File: src/rtl/simon_datapath_p.sv
// simon_datapath_p: Simon pattern store/replay/check datapath; optional SIMON_HISCORE_EN adds a high-score register.
module simon_datapath_p #(
  parameter int PAT_W = 4,
  parameter int ADDR_W = 6
) (
  input  logic              clk,
  input  logic              rst,
`ifdef SIMON_HISCORE_EN
  input  logic              hs_clr,
  output logic [ADDR_W:0]   hiscore,
`endif
  input  logic [1:0]        mode,
  input  logic [PAT_W-1:0]  pattern,
  input  logic              last_inc,
  input  logic              i_inc,
  input  logic              i_clr,
  input  logic              mem_ld,
  input  logic              chk,
  input  logic              err_clr,
  input  logic              s_led_eq_pat,
  output logic              i_lt_last,
  output logic              i_eq_last,
  output logic              arr_full,
  output logic              correct_pat,
  output logic              legal,
  output logic              err,
  output logic [ADDR_W:0]   rounds,
  output logic [PAT_W-1:0]  pattern_leds
);
  localparam int DEPTH = 2**ADDR_W;
  logic [PAT_W-1:0] mem_q [DEPTH];
  logic [PAT_W-1:0] rd;
  logic [ADDR_W-1:0] i_q, i_d, last_q, last_d;
  logic err_q, err_d;
  logic [1:0] mode_q, mode_d;
  assign rd = mem_q[i_q];
  always_comb begin
    arr_full = &last_q;
    i_lt_last = i_q < last_q;
    i_eq_last = i_q == last_q;
    correct_pat = pattern == rd;
    legal = mode_q == 2'd0 ? $countones(pattern) == 1 :
            mode_q == 2'd1 ? |pattern :
            mode_q == 2'd2 ? 1'b1 : $countones(pattern) == 2;
    rounds = {1'b0, last_q};
    err = err_q;
    pattern_leds = s_led_eq_pat ? pattern : rd;
    i_d = rst || i_clr ? '0 : i_inc && i_lt_last ? i_q + 1'b1 : i_q;
    last_d = rst ? '0 : last_inc && !arr_full ? last_q + 1'b1 : last_q;
    err_d = rst || err_clr ? 1'b0 : chk && !correct_pat ? 1'b1 : err_q;
    mode_d = rst ? mode : mode_q;
  end
  always_ff @(posedge clk) begin
    i_q <= i_d;
    last_q <= last_d;
    err_q <= err_d;
    mode_q <= mode_d;
    if (mem_ld && !rst) mem_q[last_q] <= pattern;
  end
`ifdef SIMON_HISCORE_EN
  // Captures the finishing game's score on the reset that ends it.
  logic [ADDR_W:0] hiscore_q, hiscore_d;
  always_comb hiscore_d = hs_clr ? '0 : rst && rounds > hiscore_q ? rounds : hiscore_q;
  always_ff @(posedge clk) hiscore_q <= hiscore_d;
  assign hiscore = hiscore_q;
`endif
endmodule
File: config.mk
export PLATFORM = asap7
export DESIGN_NAME = simon_datapath_p
export DESIGN_NICKNAME = d
export VERILOG_FILES = /design/src/rtl/simon_datapath_p.sv
export SDC_FILE = /design/constraint.sdc
export NUM_CORES = 1
export LEC_CHECK = 0
export ABC_AREA = 0
export ABC_CLOCK_PERIOD_IN_PS = 540
export BUFFER_PORTS_ARGS = -buffer_cell BUFx2_ASAP7_75t_R
export CAP_MARGIN = 5
export CORE_MARGIN = 2
export CORE_UTILIZATION = 59
export CORNER = BC
export DETAILED_ROUTE_END_ITERATION = 6
export PLACE_DENSITY = 0.78
export SKIP_CTS_REPAIR_TIMING = 1
export SLEW_MARGIN = 20
export SYNTH_ARGS = -nofsm -noshare
export SYNTH_HDL_FRONTEND = slang
export SYNTH_SLANG_ARGS = --single-unit
File: constraint.sdc
# times in ps, capacitances in fF
create_clock -name clk -period 540 [get_ports clk]
set_input_delay 81 -clock clk [delete_from_list [all_inputs] [get_ports clk]]
set_output_delay 81 -clock clk [all_outputs]
set_load 0.5 [all_outputs]
### Word level (Yosys, flattened, before mapping)

Memory sizes are Yosys's and may differ from the RTL's. A register that Yosys moved wholly into a read port is not among the register bits.
Cells that the tools add are included.

* add/subtract/negate cells: 5
* $lt $le $gt $ge: 1
* equal/unequal tests: 6
* muxes and demuxes: 8
* reduce and logical (&&, ||, !) cells: 12

Operators with widths (number)
* equality test 32 x 2 -> 1 bit, second input constant: 1
* adder 6 x 1 -> 6 bit, second input constant: 2
* 2-to-1 mux 6 bit: 2
* equality test 6 bit: 1
* less-than comparator 6 bit: 1
* AND reduction 6 bit: 1
* 2-to-1 mux 1 bit: 5
* adder 1 x 1 -> 2 bit: 2
* equality test 4 bit: 1
* logical AND 1 bit: 4
* 2-to-1 mux 4 bit: 1
* OR reduction 4 bit: 1
* adder 2 x 2 -> 3 bit: 1
* equality test 3 x 2 -> 1 bit, second input constant: 1
* zero test 1 bit: 3
* equality test 2 x 1 -> 1 bit, second input constant: 1
* equality test 2 bit, second input constant: 1
* zero test 2 bit: 1
* logical OR 1 bit: 2

* flip-flop bits (word level): 15
* bits in writable memories: 256
* memories: 1

Memories
* mem_q: words 64, width 4, read ports 1, clocked after memory_dff 1, write ports 1, RTL line 31 `logic [PAT_W-1:0] mem_q [DEPTH];`

### Longest topological paths before layout

Gate-level depths: netlist (run 1).

* depth in word-level cells: 6
* depth in mapped cells: 11
* gate-level depth less buffers: 8

### Worst setup path after synthesis (run 1)

Ideal clock, no wire load.

* kind: in2out
* start point: input pattern[0]
* end point: output legal
* arrival time: 245.5 ps
* required time: 459.0 ps
* path slack: 213.5 ps
* stages: 6
* path buffers: 1
* path through: BUFx2 -> INVx1 -> FAx1 -> XOR2x2 -> AO21x1 -> AO21x1

* longest elaborated chain between the ends: 6
* elaborated cells between the ends (all ways): 8
* classes of those cells: 2 x add/sub; 2 x eq/ne; 3 x mux; 1 x reduce/logical

RTL lines
* start: declaration: RTL line 13 `input logic [PAT_W-1:0] pattern,`
* adder 1 x 1 -> 2 bit (implied by the code): RTL line 42, 44
* adder 2 x 2 -> 3 bit (implied by the code): RTL line 42, 44
* equality test 3 x 2 -> 1 bit: RTL line 44 `mode_q == 2'd2 ? 1'b1 : $countones(pattern) == 2;`
* 2-to-1 mux 1 bit: RTL line 44
* 2-to-1 mux 1 bit: RTL line 43 `mode_q == 2'd1 ? |pattern :`
* 2-to-1 mux 1 bit *: RTL line 42 `legal = mode_q == 2'd0 ? $countones(pattern) == 1 :`
* end: declaration: RTL line 25 `output logic legal,`

Every way passes the cells marked *; elsewhere a longest branch is shown, timed or not.

==> Implementation_results.wiki, run 1 <==
{| class="wikitable"
! Metric !! Value
|-
| R2R depth || 10
|-
| Count of final setup violators || 0
|-
| Clock share of power || 35.2%
|-
| Total I/O pin count || 32
|-
| Type of the worst setup path || reg -> out
|-
| Post-synthesis average cell area || 0.127 um2
|-
| P_int || 1.22 mW
|-
| Register Area || a little over 80 um2
|-
| Proportion of total power due to net switching || 24.1%
|-
| Final period demand of the worst path || 529 ps
|-
| Sequential element share of the synthesized area || 41.6%
|-
| Data arrival at the endpoint of the critical path || between 400 and 500 ps
|-
| DR iter-0 viols || 397
|-
| CP endpoint kind || output pin
|-
| Initial core utilization || 60.2%
|-
| Fmax || 1890 MHz
|-
| Total global routing track utilization || 10.2%
|-
| Setup clock skew after layout || between 8 and 9 ps
|-
| CP required || 459 ps
|-
| Clock sink count || 277
|-
| Number of instances in the placed design || between 1.5k and 2k
|-
| Total CTS buffers || 31
|-
| Post-detailed-routing wire length || 4220 um
|-
| Largest net degree at the start of global routing || just over 100
|-
| Worst Max-Slew Pin Slew || about 180 ps
|-
| Final count of hold timing violations || 0
|-
| Critical-path maximum fanout || 68
|-
| Most frequent standard cell in the layout excluding fill and tap cells || DFFHQNx1_ASAP7_75t_R
|-
| Count of yosys warnings during synthesis || 1
|-
| Library cells used by synthesis || 43
|-
| Combinational family with the most area after synthesis || simple AND/OR/NAND/NOR gates
|-
| Wire length of the first global-routing pass || 6390 um
|-
| Top cell type's share of synthesized area || 41.6%
|-
| Fraction of the cycle the final worst path needs || 98.0%
|-
| Detail Route Antenna Nets || 0
|-
| Worst reg2reg setup slack || 173 ps
|-
| Placed wire-length estimate after detailed placement || between 2000 and 3000 um
|-
| Vias in the first global route || 11.8k
|-
| Leakage power || around 130 nW
|-
| Share of flip-flops with an asynchronous set or reset after synthesis || 0%
|-
| Post-detailed-route DRC marker count || 0
|-
| Worst Min Path Start || rst
|-
| Most frequently used flop master after synthesis || DFFHQNx1_ASAP7_75t_R
|-
| Dominant cells by area after synthesis || DFFHQNx1_ASAP7_75t_R 42%, NOR2x1_ASAP7_75t_R 12%, AO21x1_ASAP7_75t_R 12%
|-
| Clock input transition at the sequential cells of the worst setup and hold paths || 13 ps
|-
| Average wire per standard cell || 2.57 um
|-
| Core footprint || 322 um2
|-
| Number of fillers in the final layout || around 1.7k
|-
| Port Buffer Count || 30
|-
| Sequential cell fraction of total power || a little over half
|-
| RSZ-0062 raised after global routing || false
|-
| Height of the chip || roughly 22 um
|-
| Number of max-capacitance violations reported || 0
|-
| Mean number of vias per cell || 8.02
|-
| TritonCTS clock tree || built
|-
| Area share of xor/xnor cells in the synthesized design || 0.916%
|-
| Fraction of power consumed by combinational cells || between 10% and 20%
|-
| Worst relative slew slack || 42.8%
|-
| Area fraction in compound gates after synthesis || between 20% and 30%
|-
| Net count of the mapped netlist || 1541
|-
| Max IR drop VDD || 2.18 mV
|-
| Clock latency on the worst-skew pair || between 80 and 90 ps
|-
| Final max-slew violation count || 0
|-
| Adder and majority cell fraction of the synthesized area || less than 1%
|-
| Area leader, netlist || DFFHQNx1_ASAP7_75t_R
|-
| Multi-input combinational cell area || 101 um2
|-
| Deepest level of the CTS H-tree || 1
|-
| Clock Tree Buf Depth || 3
|-
| Remaining Overflow, GRT || 0
|-
| Fraction of layout cells with a size suffix above 1 || 20.7%
|-
| Instance count of the mapped netlist || 1525
|-
| Width of the chip || about 22 um
|-
| Number of rows in the core area || 66
|-
| Cell chosen for the clock root || BUFx4_ASAP7_75t_R
|-
| Total power divided by cell area || 8040 nW/um2
|-
| Startpoint class of the critical path || flop
|-
| Final sum of negative setup slack || 0 ps
|-
| Area share of and/or/nand/nor cells after synthesis || between 20% and 30%
|-
| Result of the run || finished clean
|-
| Min-Delay Path Class || in -> reg
|-
| Layout-stage area growth over the synthesis result || 2.91%
|-
| Number of flip-flops and latches in the synthesized netlist || approximately 280
|-
| Number of diodes added for antenna fixing || 0
|-
| Commonest non-fill, non-tap cells in the layout || 276 x DFFHQNx1_ASAP7_75t_R, 264 x NOR2x1_ASAP7_75t_R, 258 x AO21x1_ASAP7_75t_R
|-
| Worst setup path endpoint || correct_pat
|-
| Number of vias after detailed routing || 13.2k
|-
| Switching power || just under 0.4 mW
|-
| Worst reg2reg endpoint || err$_SDFFE_PP0P_
|-
| Routability Congestion || 0.617
|-
| Final Non-Filler Cells || 1646
|-
| Die footprint || 490 um2
|-
| Syn Std Cell Area || 194 um2
|-
| Number of detailed-route iterations in the first pass || 5
|-
| Net total in the final layout || 1517
|}
-- metrics by stage --
| step | setup WS, ps | instance area [um2] | util (%) | hold WS, ps | power [mW] |
|---|---|---|---|---|---|
| after floorplan | 213 | 194 | - | 43.6 | 1.04 |
| after global placement | 146 | 193 | 59.8 | 44.6 | 1.06 |
| after detailed placement | 140 | 193 | 59.8 | 44.8 | 1.06 |
| after CTS | 57.8 | 200 | 61.9 | 17.7 | 1.60 |
| after global routing | 26.8 | 200 | 62.0 | 16.0 | 1.64 |
| final | 10.7 | 200 | 62.0 | 18.1 | 1.61 |
-- logic make-up (layout without fill, tap and decap cells) --
| kind of cell | Yosys count | count (layout) |
|---|---|---|
| AO/OA/AOI/OAI | 439 | 439 |
| flip-flops | 277 | 277 |
| adder cells (fa/ha/maj) | 2 | 2 |
| buffers and inverters | 194 | 183 |
| other | 1 | 1 |
| XOR/XNOR | 11 | 11 |
| AND/OR/NAND/NOR | 601 | 601 |
-- registers in the layout (all words and copies together), names as in the netlist, named ones only --
name	count
mem_q	256
i_q	6
last_q	6
mode_q	2
err	1
-- final cells by class --
type                            instances  area share [%]
Inverter                               93            2.08
Clock inverter                          1          0.0584
Timing Repair Buffer                   44            1.88
Tap cell                              132            1.93
Multi-Input combinational cell       1053            50.3
Clock buffer                           45            3.26
Tie cell                                1          0.0219
Sequential cell                       277            40.4
-- Yosys cell counts (all sizes together) (9+ instances only) --
cell,n
NAND2,144
NOR2,264
OA211,61
AND3,38
INV,93
BUF,101
OA21,31
AOI21,12
OR3,28
OR2,42
XNOR2,9
AND2,51
AO21,258
DFFHQN,277
OAI21,39
OR5,12
AO33,12
-- power groups by stage --
stage	Sequential (mW)	Combinational (mW)	Clock, mW
global placement	0.878	0.182	0
global route	0.855	0.193	0.590
CTS	0.854	0.184	0.566
finish	0.854	0.186	0.566
floorplan	0.873	0.167	0
detailed placement	0.878	0.184	0
-- worst min path at each step --
| stage | endpoint | cells past startpoint |
|---|---|---|
| 2_1_floorplan | mem_q[59][0]$_DFFE_PP_ | 2 |
| 3_3_place_gp | mem_q[59][0]$_DFFE_PP_ | 2 |
| 3_5_place_dp | mem_q[56][0]$_DFFE_PP_ | 2 |
| 4_1_cts | last_q[0]$_SDFFE_PP0P_ | 2 |
| 5_1_grt | last_q[0]$_SDFFE_PP0P_ | 2 |
| 6_report | last_q[0]$_SDFFE_PP0P_ | 2 |
-- routing by layer --
layer | up-vias | part of all wire, % | GRT usage (%) | routed length (um)
M7 | - | 0 | 0 | 0
M6 | 0 | 0 | 0 | 0
M5 | 0 | 2.1 | 1.45 | 90
M4 | 101 | 12 | 3.15 | 527
M3 | 917 | 48 | 20.9 | 2020
M2 | 7129 | 37 | 23.8 | 1580
M1 | 5062 | - | - | -
-- critical path, stage by stage, from the launching register on --
cell and delay (ps):
DFFHQNx3_ASAP7_75t_R 54, BUFx6f_ASAP7_75t_R 24, BUFx16f_ASAP7_75t_R 28, OR2x2_ASAP7_75t_R 41
OAI21x1_ASAP7_75t_R 6, AO222x2_ASAP7_75t_R 21, AOI211x1_ASAP7_75t_R 10, OR5x1_ASAP7_75t_R 44
AO21x1_ASAP7_75t_R 21, AO22x1_ASAP7_75t_R 23, NOR3x1_ASAP7_75t_R 12, BUFx2_ASAP7_75t_R 16
No activity file was read; power rests on OpenSTA's default activity.
==> run 2, diff against run 1 <==
--- a/config.mk
+++ b/config.mk
@@ -13,7 +13,9 @@
 export CORE_UTILIZATION = 59
 export CORNER = BC
 export DETAILED_ROUTE_END_ITERATION = 6
+export HOLD_SLACK_MARGIN = 6.0
 export PLACE_DENSITY = 0.78
+export REMOVE_ABC_BUFFERS = 1
 export SKIP_CTS_REPAIR_TIMING = 1
 export SLEW_MARGIN = 20
 export SYNTH_ARGS = -nofsm -noshare
==> Implementation_results.wiki, run 2 (synthesis results as in run 1) <==
{| class="wikitable"
! Metric !! Value
|-
| TritonCTS clock tree || built
|-
| Number of rows in the core area || 66
|-
| Total I/O pin count || 32
|-
| Port Buffer Count || 30
|-
| Fraction of layout cells with a size suffix above 1 || 20.9%
|-
| Count of final setup violators || 0
|-
| Number of vias after detailed routing || 13.4k
|-
| Placed standard-cell area || 193 um2
|-
| Number of instances in the placed design || 1598
|-
| Clock latency on the worst-skew pair || about 77 ps
|-
| Worst relative slew slack || 34.4%
|-
| Critical Path Max Stage Delay || 83 ps
|-
| Core footprint || 322 um2
|-
| Final Non-Filler Cells || 1650
|-
| Worst reg2reg setup slack || around 190 ps
|-
| Total power divided by cell area || 8190 nW/um2
|-
| Layout-stage area growth over the synthesis result || 3.02%
|-
| Leakage power || 131 nW
|-
| Mean number of vias per cell || 8.11
|-
| Startpoint class of the critical path || flop
|-
| Fraction of M3 tracks used by global routing || a little over a fifth
|-
| Max stage delay cell, worst path || DFFHQNx1_ASAP7_75t_R
|-
| Wire length of the first global-routing pass || approximately 6700 um
|-
| Worst path depth || 9
|-
| Critical-path cell list || NOR2x1 > BUFx3 > AO33x2 > OA21x2 > OR3x1 > AO32x1 > XOR2x2 > NOR3x1 > BUFx2
|-
| Top Usage Layer GRT || M2
|-
| Vias in the first global route || 11.7k
|-
| Pwr Total || roughly 1.6 mW
|-
| Detail Route Antenna Nets || 0
|-
| Deepest level of the CTS H-tree || 1
|-
| Die footprint || 490 um2
|-
| Net total in the final layout || ~1.5k
|-
| Most frequent standard cell in the layout excluding fill and tap cells || DFFHQNx1_ASAP7_75t_R
|-
| Clock Tree Buf Depth || 3
|-
| Width of the chip || 22.1 um
|-
| Result of the run || finished clean
|-
| Worst setup path endpoint || correct_pat
|-
| Final std cell area, no fill || between 200 and 250 um2
|-
| Number of detailed-route iterations in the first pass || 6
|-
| Post-detailed-route DRC marker count || 0
|-
| Registers with the highest flip-flop counts || mem_q (256), i_q (6), last_q (6)
|-
| Height of the chip || 22.1 um
|-
| Multi-input combinational cell area || between 100 and 150 um2
|-
| Routability Congestion || a little over 0.6
|-
| Largest net degree at the start of global routing || 66
|-
| Worst reg2reg endpoint || err$_SDFFE_PP0P_
|-
| Setup clock skew after layout || 5.44 ps
|-
| Final period demand of the worst path || 506 ps
|-
| Register Area || around 81 um2
|-
| Total CTS buffers || 31
|-
| Number of diodes added for antenna fixing || 0
|-
| Number of max-capacitance violations reported || 0
|-
| R2R depth || 8
|-
| Cell chosen for the clock root || BUFx4_ASAP7_75t_R
|-
| Critical path's top delay family || simple AND/OR/NAND/NOR gates
|-
| DR iter-0 viols || slightly below 400
|-
| M4 routing resource usage after global routing || under 10%
|-
| Total global routing track utilization || between 10% and 20%
|-
| Final max-slew violation count || 0
|-
| Clock input transition at the sequential cells of the worst setup and hold paths || 13 ps
|-
| Fraction of the cycle the final worst path needs || a little over nine tenths
|-
| Type of the worst setup path || reg -> out
|-
| M2 GRT Util || 26.3%
|-
| Number of fillers in the final layout || approximately 1.7k
|-
| Final count of hold timing violations || 0
|-
| CP endpoint kind || output pin
|-
| Data arrival at the endpoint of the critical path || between 400 and 500 ps
|-
| Average wire per standard cell || 2.69 um
|-
| Max IR drop VDD || between 2 and 2.5 mV
|-
| Fmax || 1980 MHz
|-
| Remaining Overflow, GRT || 0
|-
| Min-Delay Path Class || in -> reg
|-
| Crit path buffers/inverters || 2
|-
| Post-detailed-routing wire length || 4430 um
|-
| Critical-path maximum fanout || 18
|-
| Commonest non-fill, non-tap cells in the layout || 276 x DFFHQNx1_ASAP7_75t_R, 264 x NOR2x1_ASAP7_75t_R, 258 x AO21x1_ASAP7_75t_R
|-
| RSZ-0062 raised after global routing || false
|-
| Register with the most flip-flops || mem_q
|-
| Placed wire-length estimate after detailed placement || a little under 3000 um
|-
| Worst Max-Slew Pin Slew || 210 ps
|-
| CP required || 459 ps
|-
| Clock sink count || 277
|-
| Flip-flop count of the largest register, all copies and words added || 256
|-
| Initial core utilization || 60.2%
|}
run 2: changes by cell type in the layout (fill, tap and decap cells not counted):
cell	delta
BUFx16f_ASAP7_75t_R	-1
BUFx4f_ASAP7_75t_R	+5
INVx6_ASAP7_75t_R	-1
BUFx3_ASAP7_75t_R	-1
BUFx2_ASAP7_75t_R	+2
run 2: worst min-delay path by stage:
stage,startpoint,end,slack [ps],cells past startpoint
2_1_floorplan,mem_q[59][0]$_DFFE_PP_,mem_q[59][0]$_DFFE_PP_,44,2
3_3_place_gp,mem_q[59][1]$_DFFE_PP_,mem_q[59][1]$_DFFE_PP_,45,2
3_5_place_dp,mem_q[63][3]$_DFFE_PP_,mem_q[63][3]$_DFFE_PP_,44,2
4_1_cts,rst,last_q[0]$_SDFFE_PP0P_,22,2
5_1_grt,rst,last_q[0]$_SDFFE_PP0P_,21,2
6_report,rst,last_q[0]$_SDFFE_PP0P_,24,2
run 2: worst reg2reg max path, delay by kind of cell (launching register included):
kind	cells	stage delay, ps
xor gates and xnor gates	1	29
and+or+nand+nor	2	88
AOI/OAI and AO/OA	4	102
DFF	1	83
buffers and inverters	1	39
run 2: area by class of cell:
cell class	count	share of cell area [%]
multi-input combinational	1053	50.3
tap	132	1.92
sequential	277	40.4
clock buffer	52	3.62
tie	1	0.0219
timing repair buffer	42	1.68
inverter	93	2.08
run 2: metrics by stage:
| step | hold WS, ps | util [%] | TNS [ps] | setup slack, ps |
|---|---|---|---|---|
| after CTS | 22.3 | 62.1 | 0 | 38.3 |
| after detailed placement | 44.5 | 59.8 | 0 | 121 |
| after global routing | 21.0 | 62.1 | 0 | 23.7 |
| after global placement | 44.6 | 59.8 | 0 | 126 |
| final | 23.8 | 62.1 | 0 | 34.4 |
| after floorplan | 43.6 | - | -2203 | -410 |
run 2: power by group:
group          switching, mW  leakage (nW)  internal, mW  total (mW)
clock network          0.274          5.94         0.324       0.598
logic                 0.0905          87.5        0.0956       0.186
registers             0.0318          37.3         0.822       0.854
run 2: metal layers:
layer	vias to the layer above	wire length, um
M1	5063	-
M2	7265	1670
M3	962	2070
M4	97	577
M5	2	115
M6	0	2
M7	-	0
==> run 3, diff against run 2 <==
--- a/config.mk
+++ b/config.mk
@@ -13,6 +13,7 @@
 export CORE_UTILIZATION = 59
 export CORNER = BC
 export DETAILED_ROUTE_END_ITERATION = 6
+export GPL_TIMING_DRIVEN = 0
 export HOLD_SLACK_MARGIN = 6.0
 export PLACE_DENSITY = 0.78
 export REMOVE_ABC_BUFFERS = 1
==> Implementation_results.wiki, run 3 (synthesis results as in run 1) <==
{| class="wikitable"
! Metric !! Value
|-
| Switching power || 0.399 mW
|-
| Final max-slew violation count || 0
|-
| TritonCTS clock tree || built
|-
| Count of final setup violators || 0
|-
| Max stage delay cell, worst path || DFFHQNx3_ASAP7_75t_R
|-
| Worst setup path endpoint || correct_pat
|-
| Startpoint class of the critical path || flop
|-
| Worst setup slack after placement || 61.2 ps
|-
| Setup clock skew after layout || 5.27 ps
|-
| Number of instances in the placed design || 1593
|-
| Post-detailed-route DRC marker count || 0
|-
| Fmax || between 1500 and 2000 MHz
|-
| Fraction of layout cells with a size suffix above 1 || 21.1%
|-
| CP required || 459 ps
|-
| Result of the run || finished clean
|-
| Flip-flop count of the largest register, all copies and words added || approximately 260
|-
| Clock Tree Buf Depth || 3
|-
| Min-Delay Path Class || in -> reg
|-
| Clock sink count || about 280
|-
| Proportion of total power due to net switching || 23.8%
|-
| Width of the chip || 22.1 um
|-
| Critical-path cell list || BUFx16f > INVx8 > BUFx16f > BUFx16f > OA211x2 > OR3x1 > AND3x1 > OR4x1 > AO32x1 > XOR2x2 > NOR3x1 > BUFx2
|-
| Core footprint || 322 um2
|-
| Slack of the critical path || 8.79 ps
|-
| Commonest non-fill, non-tap cells in the layout || 276 x DFFHQNx1_ASAP7_75t_R, 263 x NOR2x1_ASAP7_75t_R, 258 x AO21x1_ASAP7_75t_R
|-
| Wire length of the first global-routing pass || 6150 um
|-
| Total global routing track utilization || 9.72%
|-
| Critical-path maximum fanout || between 40 and 50
|-
| Cell chosen for the clock root || BUFx4_ASAP7_75t_R
|-
| Type of the worst setup path || reg -> out
|-
| Number of max-capacitance violations reported || 0
|-
| Remaining Overflow, GRT || 0
|-
| Net total in the final layout || approximately 1.5k
|-
| Die footprint || roughly 490 um2
|-
| Worst Max-Slew Pin Slew || 241 ps
|-
| Number of rows in the core area || 66
|-
| Routability Congestion || 0.577
|-
| Final std cell area, no fill || 202 um2
|-
| Number of vias after detailed routing || 13.0k
|-
| Detail Route Antenna Nets || 0
|-
| Total CTS buffers || 34
|-
| Max IR drop VDD || 2.40 mV
|-
| Sequential cell fraction of total power || 50.9%
|-
| Deepest level of the CTS H-tree || 2
|-
| R2R depth || 11
|-
| Average wire per standard cell || 2.43 um
|-
| Total power divided by cell area || 8290 nW/um2
|-
| DR iter-0 viols || 319
|-
| Most frequent CP cell || BUFx16f_ASAP7_75t_R
|-
| Data arrival at the endpoint of the critical path || 450 ps
|-
| Leakage power || 135 nW
|-
| Vias in the first global route || 11.6k
|-
| Height of the chip || 22.1 um
|-
| Final period demand of the worst path || between 500 and 600 ps
|-
| Largest net degree at the start of global routing || 71
|-
| Fraction of the cycle the final worst path needs || 98.4%
|-
| P_int || about 1.3 mW
|-
| Layout-stage area growth over the synthesis result || 4.08%
|-
| Worst reg2reg endpoint || err$_SDFFE_PP0P_
|-
| Worst reg2reg setup slack || 159 ps
|-
| Final count of hold timing violations || 0
|-
| Pwr Total || roughly 1.7 mW
|-
| Clock latency on the worst-skew pair || 71 ps
|-
| Register Area || 80.8 um2
|-
| Worst path depth || 12
|-
| Final Non-Filler Cells || about 1.7k
|-
| Multi-input combinational cell area || 101 um2
|-
| Critical path's top delay family || buffers and inverters
|-
| Clock share of power || 38.1%
|-
| Clock input transition at the sequential cells of the worst setup and hold paths || 11 ps
|-
| Register with the most flip-flops || mem_q
|-
| Number of diodes added for antenna fixing || 0
|-
| Initial core utilization || 60.2%
|-
| Registers with the highest flip-flop counts || mem_q (256), i_q (6), last_q (6)
|-
| RSZ-0062 raised after global routing || false
|-
| Post-detailed-routing wire length || 4020 um
|-
| Placed wire-length estimate after detailed placement || 2540 um
|-
| Worst relative slew slack || 24.8%
|-
| Crit path buffers/inverters || 5
|-
| Fraction of power consumed by combinational cells || between 10 and 15%
|-
| Most frequent standard cell in the layout excluding fill and tap cells || DFFHQNx1_ASAP7_75t_R
|-
| CP endpoint kind || output pin
|-
| Placed standard-cell area || 194 um2
|-
| Port Buffer Count || 30
|-
| Critical Path Max Stage Delay || 50 ps
|-
| Number of detailed-route iterations in the first pass || 4
|-
| Mean number of vias per cell || approximately 7.9
|-
| Total I/O pin count || 32
|-
| Number of fillers in the final layout || approximately 1.7k
|}
run 3: worst min-delay path by stage:
stage	slack [ps]	endpoint	depth (start not counted)	start
floorplan	44	mem_q[59][0]$_DFFE_PP_	2	mem_q[59][0]$_DFFE_PP_
global placement	45	mem_q[63][3]$_DFFE_PP_	2	mem_q[63][3]$_DFFE_PP_
detailed placement	44	mem_q[63][3]$_DFFE_PP_	2	mem_q[63][3]$_DFFE_PP_
CTS	27	last_q[0]$_SDFFE_PP0P_	2	rst
global route	25	last_q[0]$_SDFFE_PP0P_	2	rst
finish	29	last_q[0]$_SDFFE_PP0P_	2	rst
run 3: power groups by stage:
stage	clock [mW]	sequential, mW	combinational [mW]
5_1_grt	0.667	0.855	0.192
6_report	0.639	0.853	0.184
3_3_place_gp	0	0.884	0.188
4_1_cts	0.641	0.854	0.181
2_1_floorplan	0	0.880	0.151
3_5_place_dp	0	0.878	0.181
run 3: area by class of cell:
cell class	instances	area share, %
multi-input cells	1053	49.8
flip-flops and latches	277	40.0
clock buffers	55	3.87
repair buffers	39	2.21
inverters	93	2.09
well taps	132	1.90
clock inverters	3	0.130
tie cells	1	0.0216
run 3: metrics by stage:
stage	util [%]	hold slack [ps]	setup TNS (ps)
global placement	59.4	44.7	-3769
floorplan	-	43.6	-2203
global route	62.7	25.1	0
CTS	62.6	26.8	-14.7
finish	62.7	29.4	0
detailed placement	60.1	44.5	0
run 3: layer usage:
metal	share of wire (%)	vias up	GRT usage, %	wire length (um)
M1	-	5067	-	-
M2	40	7066	24.0	1600
M3	47	770	19.2	1890
M4	11	74	2.33	458
M5	1.9	0	1.70	78
M6	0	0	0	0
M7	0	-	0	0
